`src/rtl/timer_entry_ctrl.sv`:
```
// Keypad M:SS entry and run controller for a three-digit timer_ten countdown chain.
// Collects and validates digits, loads the chain, then paces count enables until the chain reads zero.
`timescale 1ns/1ps
module timer_entry_ctrl #(
  parameter int CLK_DIV = 100
) (
  input  logic       clk,
  input  logic       clrn,
  input  logic       key_valid,
  input  logic [3:0] key_code,
  input  logic       start_key,
  input  logic       clear_key,
  input  logic       door_closed,
  input  logic       all_zero,
  output logic [3:0] data_min,
  output logic [3:0] data_sec_tens,
  output logic [3:0] data_sec_ones,
  output logic       loadn,
  output logic       en,
  output logic       running,
  output logic       done,
  output logic       err
);

  typedef enum logic [2:0] {
    IDLE,
    ENTRY,
    LOAD,
    RUN,
    PAUSE,
    DONE
  } state_t;

  localparam int                DIV_W    = (CLK_DIV > 2) ? $clog2(CLK_DIV) : 1;
  localparam logic [DIV_W-1:0]  DIV_LAST = DIV_W'(CLK_DIV - 1);

  state_t           state;
  logic [DIV_W-1:0] div;
  logic [1:0]       count;
  logic             start_ok;

  // Seconds-tens above 5 is not a valid M:SS time, and 0:00 has nothing to count.
  assign start_ok = door_closed && (data_sec_tens <= 4'd5) &&
                    ({data_min, data_sec_tens, data_sec_ones} != 12'd0);

  // NOTE: every register here is state, so all assignments are non-blocking; the
  // pulse outputs take their idle value first and are overridden for one cycle below.
  always_ff @(posedge clk or negedge clrn) begin
    if (!clrn) begin
      state         <= IDLE;
      div           <= '0;
      count         <= 2'd0;
      data_min      <= 4'd0;
      data_sec_tens <= 4'd0;
      data_sec_ones <= 4'd0;
      loadn         <= 1'b1;
      en            <= 1'b0;
      running       <= 1'b0;
      done          <= 1'b0;
      err           <= 1'b0;
    end else begin
      loadn <= 1'b1;
      en    <= 1'b0;
      done  <= 1'b0;
      err   <= 1'b0;

      case (state)
        IDLE, ENTRY: begin
          if (clear_key) begin
            data_min      <= 4'd0;
            data_sec_tens <= 4'd0;
            data_sec_ones <= 4'd0;
            count         <= 2'd0;
            state         <= IDLE;
          end else if (start_key) begin
            if (start_ok) begin
              state <= LOAD;
              loadn <= 1'b0;
              en    <= 1'b1;
              div   <= '0;
            end else begin
              err <= 1'b1;
            end
          end else if (key_valid && (key_code <= 4'd9)) begin
            if (count != 2'd3) begin
              data_min      <= data_sec_tens;
              data_sec_tens <= data_sec_ones;
              data_sec_ones <= key_code;
              count         <= count + 2'd1;
            end
            state <= ENTRY;
          end
        end

        LOAD: begin
          div     <= '0;
          running <= 1'b1;
          state   <= RUN;
        end

        RUN: begin
          // Completion wins over both a pending tick and a pause request.
          if (all_zero) begin
            data_min      <= 4'd0;
            data_sec_tens <= 4'd0;
            data_sec_ones <= 4'd0;
            count         <= 2'd0;
            done          <= 1'b1;
            running       <= 1'b0;
            state         <= DONE;
          end else if (!door_closed || clear_key) begin
            running <= 1'b0;
            state   <= PAUSE;
          end else if (div == DIV_LAST) begin
            div <= '0;
            en  <= 1'b1;
          end else begin
            div <= div + DIV_W'(1);
          end
        end

        PAUSE: begin
          if (clear_key) begin
            data_min      <= 4'd0;
            data_sec_tens <= 4'd0;
            data_sec_ones <= 4'd0;
            count         <= 2'd0;
            state         <= IDLE;
          end else if (start_key) begin
            if (door_closed) begin
              div     <= '0;
              running <= 1'b1;
              state   <= RUN;
            end else begin
              err <= 1'b1;
            end
          end
        end

        DONE: begin
          state <= IDLE;
        end

        default: begin
          state <= IDLE;
        end
      endcase
    end
  end

endmodule

```
`config.mk`:
```
export PLATFORM = ihp-sg13g2
export DESIGN_NAME = timer_entry_ctrl
export DESIGN_NICKNAME = d
export VERILOG_FILES = /design/src/rtl/timer_entry_ctrl.sv
export SDC_FILE = /design/constraint.sdc
export NUM_CORES = 1
export LEC_CHECK = 0
export ABC_CLOCK_PERIOD_IN_PS = 1800
export BUFFER_PORTS_ARGS = -buffer_cell sg13g2_buf_2
export CAP_MARGIN = 40
export CORE_MARGIN = 17
export CORE_UTILIZATION = 30
export CTS_CLUSTER_SIZE = 5
export DETAILED_ROUTE_END_ITERATION = 8
export GPL_ROUTABILITY_DRIVEN = 0
export SYNTH_ARGS = -nofsm -noshare
export SYNTH_HDL_FRONTEND = slang
export SYNTH_SLANG_ARGS = --single-unit
```
`constraint.sdc`:
```
create_clock -name clk -period 1.8 [get_ports clk]
set_input_delay 0.09 -clock clk [delete_from_list [all_inputs] [get_ports clk]]
set_output_delay 0.09 -clock clk [all_outputs]
set_load 0.01 [all_outputs]
```
== After elaboration in Yosys (flattened, before gate mapping) ==
Index checks and enable logic that the tools add are counted.
Storage, ports and cells
  bits in registers: 29
  output and inout bits: 17
  word-level logic and storage cells: 123
Cells by class
  add/sub/neg operators: 2
  magnitude comparators: 2
  equal/unequal tests: 24
  multiplexer cells: 69
  reduce and logical (&&, ||, !) cells: 15
Operators by type and width (number)
  2-to-1 mux 7 bit: 9
  2-to-1 mux 4 bit: 14
  one-hot mux 4 bit (3 select lines): 3
  one-hot mux 7 bit (4 select lines): 1
  2-to-1 mux 3 bit: 9
  2-to-1 mux 1 bit: 22
  inequality test 2 bit (second input constant): 11
  inequality test 3 bit (second input constant): 6
  2-to-1 mux 2 bit: 6
  one-hot mux 3 bit (4 select lines): 1
  nonzero test 12 bit: 1
  AND reduction 5 bit: 2
  AND reduction 9 bit: 1
  inequality test 4 bit (second input constant): 2
  adder 7 x 1 -> 7 bit (second input constant): 1
  equality test 7 bit (second input constant): 1
  equality test 3 x 2 -> 1 bit (second input constant): 2
  one-hot mux 2 bit (3 select lines): 1
  AND reduction 6 bit: 1
  nonzero test 3 bit: 2
  less-or-equal comparator 4 x 3 -> 1 bit (second input constant): 1
  less-or-equal comparator 4 bit (second input constant): 1
  one-hot mux 1 bit (2 select lines): 2
  nonzero test 4 bit: 1
  9 further kinds: 11

== Depth between registers and ports, before layout ==
Gate-level depths: netlist of run 1.
  depth after elaboration: 7
  depth in mapped cells: 7

== Worst setup path before layout of run 1 ==
No wires, ideal clock.
  path type: register to register
  start point: reg state[1]
  end point: reg data_sec_tens[1]
  setup time: 0.122 ns
  data arrival time: 1.008 ns
  required time: 1.678 ns
  slack: 0.670 ns
  cell stages (with the launch flop): 6
  cell sequence: dfrbpq_1 > buf_8 > or3_1 > o21ai_1 > buf_8 > mux2_1
On the way
  longest elaborated chain between the ends: 4
  elaborated cells between the ends (all ways): 13
RTL lines
  from (decl): RTL line 37  | state_t state;
  from (signal assigned): RTL line 50  | state <= IDLE;
  from (signal assigned): RTL line 74  | state <= IDLE;
  from (signal assigned): RTL line 77  | state <= LOAD;
  equality test 3 x 1 -> 1 bit or zero test 3 bit (tied branches): RTL line 67  | case (state)
  OR reduction 2 bit: RTL line 67
  inequality test 3 bit (no source line) or nonzero test 3 bit (tied branches)
  AND reduction 6 bit (no source line)
  to (signal assigned): RTL line 87  | data_sec_tens <= data_sec_ones;
  to (decl): RTL line 16  | output logic [3:0] data_sec_tens,
Several ways; a longest one is shown, not always the timed one.
A chain may end at the register's enable or synchronous reset.

== Final worst setup path of run 1 ==
  start point: reg state[1]
  end point: reg data_sec_tens[3]
The elaborated chain is that of the path after synthesis.

==> results.py, run 1 <==
metrics = {
    "cts": {
        "clockBufferDepth": 2,
        "cts_tree": "built",
        "root_buffer": "buf_4",
        "ctsResizeCount": 0,
        "cts_hold_buf": 0,
        "h-tree-depth": 3,
        "cts.sinks": 29,
        "clkSlewWorstSetupHoldPaths_ns": 0.04,
        "clk_latency_ns": 0.22,
        "cts_setup_buffers": 0,
        "numCtsBuffers": 9,
    },
    "critical_path": {
        "critPathMaxStageDelay_ns": 0.24,
        "cp_max_fo": 8,
        "cp_top_family": "buffers and inverters",
        "path_cells": "buf_1, nor2_1, a22oi_1, nand2_1, o21ai_1, buf_4, mux2_2",
        "worst_ep_required_time_ns": 1.90,
        "critPathArrivalTime_ns": 1.50,
        "slowest_stage": "buf_4",
        "cp-end-kind": "flop",
        "path_buf_inv": 2,
        "start_kind": "flop",
        "path_class": "flop to flop",
    },
    "sta": {
        "max_slew_margin": 0.841,
        "rsz0062_at_grt": "false",
        "finalHoldViolCount": 0,
        "drv_fanout": 0,
        "min_period_ns": 1.40,
        "timing.hold.ws_ns": 0.0774,
        "finalSetupViolations": 0,
        "skew_ns": 0.00544,
        "max_slew.worst_pin.slew_ns": 0.398,
        "finalCritPeriodShare": 0.778,
        "tns_ns": 0,
        "fmax_ghz": 0.714,
        "drv_slew": 0,
    },
    "placed_design": {
        "hpwl_mm": 3.91,
        "numPortBuffers": 27,
    },
    "die": {
        "initial_core_util": 0.317,
        "dieArea_um2": 17800,
        "num_rows": 25,
        "io_pins": 28,
        "nWellTaps": 0,
        "die_height_um": 133,
        "fp.coreArea_um2": 9340,
        "die_w_um": 133,
    },
    "yosys": {
        "ys_ff_latch": 29,
        "ys_warn_count": 1,
        "postSynthNetCount": 185,
        "yosysSeqAreaShare": 0.479,
        "synthFlopType": "dfrbpq_1",
        "synth_area_leaders": "dfrbpq_1 (48%), mux2_1 (7.3%), and2_1 (5.8%)",
        "syn_area_per_cell_um2": 17.0,
        "ys_types": 29,
        "synth_area_leader_cell": "dfrbpq_1",
        "yosysTopAreaCellShare": 0.479,
        "synth_area_um2": 2960,
        "synthCells": 174,
    },
    "power": {
        "power_density_nw_per_um2": 693,
        "ir_drop_mv": 3.19,
        "leakagePower_uw": 0.390,
        "total_power_uw": 2290,
    },
    "finish": {
        "post-route-util": 0.354,
        "drive_gt1_frac": 0.207,
        "final_nets": 227,
        "antennaDiodeCount": 0,
        "final_cell_mix": "dfrbpq_1 (29), buf_2 (28), and2_1 (19), inv_1 (19)",
        "layout_commonest_cell": "dfrbpq_1",
        "area_growth_pct": 11.6,
    },
    "route": {
        "via_count": 1331,
        "wl_mm": 5.15,
        "ant_nets": 0,
        "via_per_inst": 6.13,
        "drc_errors": 0,
        "first_pass_iters": 4,
        "drtIter0Drc": 69,
        "wire_per_inst_um": 23.8,
    },
    "grt": {
        "grt_max_degree": 9,
        "grt_pass1_wl_mm": 8.32,
        "antenna_found_initial": 0,
        "grt_pass1_vias": 1376,
        "grt_use_total": 0.0426,
        "grt-ovfl-total": 0,
    },
    "flow_run": {
        "drv_cap": 0,
    },
    "min_path": {
        "hold_class": "input port to flop",
    },
    "status": {
        "status": "completed",
    },
}
## registers in the layout (all words and copies together) (netlist names)
name,count
count,2
data_min,4
data_sec_ones,4
data_sec_tens,4
div,7
done,1
en,1
err,1
loadn,1
running,1
state,3
## tightest hold or removal path, cell delays in order
cell and delay [ns]:
buf_2 0.08, inv_1 0.05, a21oi_1 0.04
## final cells by class
cell class / instances / area (um2)
clock buffers: 9 / 131
multi-input cells: 121 / 1310
repair buffers: 39 / 341
flip-flops and latches: 29 / 1420
clock inverters: 3 / 16.3
fillers: 610 / 6030
inverters: 16 / 87.1
## through the flow
stage | std cells | worst slack (ns) | cell area (um2)
floorplan | 174 | 0.670 | 2960
global placement | 205 | 0.452 | 3160
detailed placement | 205 | 0.425 | 3160
CTS | 217 | 0.401 | 3310
global route | 217 | 0.277 | 3310
finish | 217 | 0.400 | 3310
## synth_stat cells (all sizes together), types with 5 or more instances
cell	instances
dfrbpq	29
and2	19
inv	16
mux2	15
a21oi	14
o21ai	13
nor2	10
buf	8
nor3	8
a22oi	5
nand2	5
nand2b	5
## layer usage
metal | routed length (um) | global-route usage | vias up
Metal2 | 2830 | 0.110 | 597
Metal3 | 2220 | 0.0660 | 20
Metal5 | 0 | 0 | -
Metal4 | 105 | 0 | 0
Metal1 | - | - | 714
## worst paths after layout
kind	startpoint	end	slack, ns	depth (start not counted)
max in group asynchronous	clrn	en$_DFF_PN0_	1.21	3
worst min-delay path	start_key	err$_DFF_PN0_	0.08	3
worst max register to register	state[1]$_DFFE_PN0P_	data_sec_tens[3]$_DFFE_PN0P_	0.40	7
min in group asynchronous	clrn	data_sec_ones[2]$_DFFE_PN0P_	0.13	1
worst max-delay path	state[1]$_DFFE_PN0P_	data_sec_tens[3]$_DFFE_PN0P_	0.40	7
worst min register to register	div[6]$_DFFE_PN0P_	div[6]$_DFFE_PN0P_	0.33	2
## where the power goes
part / total, uW / switching [uW] / internal [uW]
Sequential: 1280 / 121 / 1160
Combinational: 668 / 319 / 348
Clock: 345 / 158 / 187
## cells by family after synthesis
logic type,count (synthesis),synth area share
flip-flops,29,0.479
buffers and inverters,24,0.0777
multiplexers,15,0.0936
XOR/XNOR,1,0.00490
AO/OA/AOI/OAI,39,0.135
AND/OR/NAND/NOR,66,0.210
(Power assumes the default switching activity.)
==> inputs of run 2 (changes only) <==
- ABC_CLOCK_PERIOD_IN_PS: 1800 -> 1260
- clock period: 1.8 -> 1.26 ns (I/O delays scaled with it)
==> results.py, run 2 (synthesis gave the netlist of run 1 again) <==
metrics = {
    "status": {
        "status": "completed",
    },
    "critical_path": {
        "critPathArrivalTime_ns": 1.29,
        "path_class": "flop to flop",
        "cp-end-kind": "flop",
        "worst_ep_required_time_ns": 1.36,
        "start_kind": "flop",
        "cp_max_fo": 8,
    },
    "power": {
        "combPwrFrac": 0.308,
        "ir_drop_mv": 7.57,
        "power_density_nw_per_um2": 975,
        "switching_share": 0.265,
        "intPower_uw": 2470,
        "clockPowerShare": 0.148,
        "switching_power_uw": 889,
        "p_seq_frac": 0.544,
        "leakagePower_uw": 0.381,
    },
    "route": {
        "ant_nets": 0,
        "drc_errors": 0,
        "wl_mm": 5.38,
        "routed-wl-metal3_mm": 2.35,
        "via_count": 1404,
        "wire_per_inst_um": 23.0,
        "dr_wl_metal4_um": 99,
        "wl_metal2_mm": 2.94,
        "drtIter0Drc": 61,
        "first_pass_iters": 4,
        "via_per_inst": 6.00,
    },
    "cts": {
        "h-tree-depth": 3,
        "clockBufferDepth": 2,
        "cts_tree": "built",
        "root_buffer": "buf_4",
        "clk_latency_ns": 0.22,
        "clkSlewWorstSetupHoldPaths_ns": 0.04,
        "numCtsBuffers": 9,
        "cts.sinks": 29,
    },
    "finish": {
        "antennaDiodeCount": 0,
        "top_register": "div",
        "layout_commonest_cell": "buf_2",
        "largest_reg_flops": 7,
        "final_nets": 244,
        "drive_gt1_frac": 0.214,
        "final_cell_mix": "buf_2 (31), dfrbpq_1 (28), buf_1 (24)",
        "area_growth_pct": 16.3,
    },
    "grt": {
        "grt_pass1_wl_mm": 8.36,
        "grt-ovfl-total": 0,
        "grt_pass1_vias": 1383,
        "grt_use_total": 0.0426,
        "grt_max_degree": 9,
        "antenna_found_initial": 0,
    },
    "die": {
        "nWellTaps": 0,
        "fp.coreArea_um2": 9340,
        "die_w_um": 133,
        "dieArea_um2": 17800,
        "num_rows": 25,
        "die_height_um": 133,
        "initial_core_util": 0.317,
        "io_pins": 28,
    },
    "sta": {
        "drv_fanout": 0,
        "drv_slew": 0,
        "min_period_ns": 1.19,
        "rsz0062_at_grt": "false",
        "finalWorstSetupSlack_ns": 0.0732,
        "finalSetupViolations": 0,
        "finalCritPeriodShare": 0.942,
        "tns_ns": 0,
        "fmax_ghz": 0.843,
        "max_slew_margin": 0.907,
        "skew_ns": 0.00667,
        "finalHoldViolCount": 0,
        "max_slew.worst_pin.slew_ns": 0.232,
    },
    "placed_design": {
        "hpwl_mm": 4.10,
        "place_ws_ns": 0.0457,
        "numPortBuffers": 27,
    },
    "flow_run": {
        "drv_cap": 0,
    },
    "min_path": {
        "hold_class": "input port to flop",
    },
}
[run 2: cell count changes in the layout (fill, tap and decap cells not counted), sizes merged]
cell	previous run	this run
buf	48	65
[run 2: worst paths after layout]
path | slack (ns) | cells past startpoint | end | start
setup / recovery | 0.07 | 7 | data_sec_tens[3]$_DFFE_PN0P_ | state[2]$_DFFE_PN0P_
hold / removal | 0.05 | 3 | err$_DFF_PN0_ | start_key
setup reg to reg | 0.07 | 7 | data_sec_tens[3]$_DFFE_PN0P_ | state[2]$_DFFE_PN0P_
hold reg to reg | 0.33 | 2 | div[6]$_DFFE_PN0P_ | div[6]$_DFFE_PN0P_
max in group asynchronous | 0.86 | 2 | data_sec_ones[2]$_DFFE_PN0P_ | clrn
min in group asynchronous | 0.10 | 1 | data_sec_ones[3]$_DFFE_PN0P_ | clrn
[run 2: through the flow]
stage	power, uW	utilization	cells	hold slack (ns)	cell area (um2)
4_1_cts	3340	0.362	226	0.0463	3380
6_report	3360	0.369	234	0.0523	3450
2_1_floorplan	2540	-	174	0.154	2960
3_5_place_dp	2840	0.346	214	0.274	3230
5_1_grt	3560	0.369	234	0.0452	3450
3_3_place_gp	2840	0.346	214	0.272	3230
[run 2: worst max-delay path, stage by stage (launching register included)]
cell	delay, ns
dfrbpq_1	0.26
buf_2	0.14
nor2b_2	0.05
a221oi_1	0.15
buf_2	0.15
buf_1	0.12
and2_1	0.10
mux2_2	0.10
[run 2: what timing repair did]
item / CTS / global route
hold buffers: 0 / 0
gates resized for setup: 0 / 3
setup buffers: 0 / 8
endpoints found under the setup margin: 0 / 11
[run 2: final cells by class]
class / count / area, um2
timing repair buffer: 56 / 470
clock buffer: 9 / 131
inverter: 16 / 87.1
clock inverter: 3 / 16.3
sequential: 29 / 1420
multi-input combinational: 121 / 1320
fill: 616 / 5900
[run 2: layer usage]
metal	global-route usage	vias to the layer above	part of all wire
Metal5	0	-	0
Metal4	0	0	0.018
Metal3	0.0654	24	0.44
Metal2	0.110	638	0.55
Metal1	-	742	-
[run 2: power groups by stage]
stage / clock, uW / combinational (uW) / sequential (uW)
after CTS: 513 / 998 / 1830
after global routing: 558 / 1130 / 1870
after detailed placement: 0 / 991 / 1850
after global placement: 0 / 989 / 1850
after floorplan: 0 / 711 / 1830
final: 497 / 1040 / 1830
==> inputs of run 3 (changes only) <==
- CTS_BUF_LIST: default -> sg13g2_buf_8
==> results.py, run 3 (synthesis gave the netlist of run 1 again) <==
metrics = {
    "finish": {
        "final-seq-area_um2": 1420,
        "final_nets": 241,
        "fillerInstances": 612,
        "area_growth_pct": 18.1,
        "multi_input_area_um2": 1310,
        "drive_gt1_frac": 0.212,
        "design_area_um2": 3500,
        "top_register": "div",
        "layout_commonest_cell": "buf_2",
        "post-route-util": 0.375,
        "final_cell_mix": "buf_2 (32), dfrbpq_1 (29), buf_1 (20)",
        "largest_reg_flops": 7,
        "antennaDiodeCount": 0,
    },
    "cts": {
        "clockBufferDepth": 2,
        "h-tree-depth": 3,
        "numCtsBuffers": 9,
        "clkSlewWorstSetupHoldPaths_ns": 0.03,
        "cts.sinks": 29,
        "clk_latency_ns": 0.17,
        "root_buffer": "buf_8",
        "cts_tree": "built",
    },
    "placed_design": {
        "hpwl_mm": 4.10,
        "numPortBuffers": 27,
        "placed_area_um2": 3230,
    },
    "die": {
        "initial_core_util": 0.317,
        "die_w_um": 133,
        "die_height_um": 133,
        "dieArea_um2": 17800,
        "fp.coreArea_um2": 9340,
        "num_rows": 25,
        "nWellTaps": 0,
        "io_pins": 28,
    },
    "critical_path": {
        "crit_start": "state[1]$_DFFE_PN0P_",
        "endpoint": "data_sec_tens[3]$_DFFE_PN0P_",
        "critPathArrivalTime_ns": 1.24,
        "rr_startpoint": "state[1]$_DFFE_PN0P_",
        "cp_max_fo": 8,
        "cp-end-kind": "flop",
        "path_cells": "buf_1, inv_1, a221oi_1, buf_2, buf_1, and2_1, mux2_2",
        "slowest_stage": "dfrbpq_1",
        "r2r_slack_ns": 0.07,
        "worst_path_most_repeated_cell": "buf_1",
        "path_class": "flop to flop",
        "rr_endpoint": "data_sec_tens[3]$_DFFE_PN0P_",
        "critPathMaxStageDelay_ns": 0.24,
        "reg2regPathDepth": 7,
        "start_kind": "flop",
        "worst_ep_required_time_ns": 1.31,
    },
    "grt": {
        "grt-ovfl-total": 0,
        "grt_use_total": 0.0438,
        "grt_max_degree": 9,
        "grt_pass1_vias": 1381,
        "antenna_found_initial": 0,
        "grt_pass1_wl_mm": 8.40,
    },
    "flow_run": {
        "drv_cap": 0,
    },
    "route": {
        "routed-wl-metal3_mm": 2.35,
        "wl_metal2_mm": 2.90,
        "ant_nets": 0,
        "dr_wl_metal4_um": 114,
        "wl_mm": 5.36,
        "wire_per_inst_um": 23.2,
        "drc_errors": 0,
        "via_count": 1387,
        "drtIter0Drc": 52,
        "via_per_inst": 6.00,
        "first_pass_iters": 4,
    },
    "sta": {
        "max_slew.worst_pin.slew_ns": 0.233,
        "skew_ns": 0.00338,
        "tns_ns": 0,
        "drv_slew": 0,
        "drv_fanout": 0,
        "fmax_ghz": 0.844,
        "rsz0062_at_grt": "true",
        "min_period_ns": 1.19,
        "finalCritPeriodShare": 0.941,
        "finalSetupViolations": 0,
        "max_slew_margin": 0.907,
        "finalHoldViolCount": 0,
    },
    "power": {
        "combPwrFrac": 0.279,
        "p_seq_frac": 0.501,
        "switching_share": 0.254,
        "intPower_uw": 2730,
        "total_power_uw": 3660,
        "power_density_nw_per_um2": 1050,
        "clockPowerShare": 0.221,
        "switching_power_uw": 930,
        "ir_drop_mv": 7.66,
        "leakagePower_uw": 0.380,
    },
    "min_path": {
        "hp-start": "start_key",
        "hold_class": "input port to flop",
    },
    "status": {
        "status": "completed",
    },
}
==> run 3: cell types whose count changed in the layout (fill, tap and decap cells not counted), sizes merged <==
cell	previous run	this run
buf	65	62
==> run 3: worst max-delay path, delay by kind of cell (launching register included) <==
kind,cells,cell delay (ns)
multiplexers,1,0.10
AO/OA/AOI/OAI,1,0.16
buffers and inverters,4,0.47
flip-flops,1,0.24
AND/OR/NAND/NOR,1,0.10
==> run 3: routing by layer <==
metal / track usage / share of wire
Metal5: 0 / 0
Metal4: 0.000792 / 0.021
Metal2: 0.115 / 0.54
Metal3: 0.0658 / 0.44
==> run 3: worst min path at each step <==
| stage | slack, ns | cells past startpoint | endpoint |
|---|---|---|---|
| floorplan | 0.15 | 2 | err$_DFF_PN0_ |
| global placement | 0.27 | 3 | err$_DFF_PN0_ |
| detailed placement | 0.27 | 3 | err$_DFF_PN0_ |
| CTS | 0.09 | 3 | err$_DFF_PN0_ |
| global route | 0.10 | 3 | err$_DFF_PN0_ |
| finish | 0.10 | 3 | err$_DFF_PN0_ |
==> run 3: area by class of cell <==
type                       instances  area share
clock buffer                       9      0.0607
clock inverter                     3     0.00467
inverter                          16      0.0249
multi-input combinational        121       0.375
sequential                        29       0.406
timing repair buffer              53       0.129
==> run 3: metrics by stage <==
stage               hold WS [ns]  setup WS [ns]  cells
global placement           0.272         0.0843    214
floorplan                  0.154          0.130    174
CTS                       0.0922         0.0344    226
global route               0.101       -0.00250    231
detailed placement         0.274         0.0457    214
finish                     0.105         0.0749    231
==> run 3: power by group through the flow <==
stage | clock (uW) | combinational [uW] | sequential [uW]
6_report | 808 | 1020 | 1830
5_1_grt | 868 | 1120 | 1870
4_1_cts | 823 | 997 | 1840
3_5_place_dp | 0 | 991 | 1850
3_3_place_gp | 0 | 989 | 1850
2_1_floorplan | 0 | 711 | 1830
==> run 3: repair_timing <==
item                       CTS  global route
resized for setup            0             1
hold buffers                 0             0
setup endpoints to repair    0            13
setup buffers                0             5
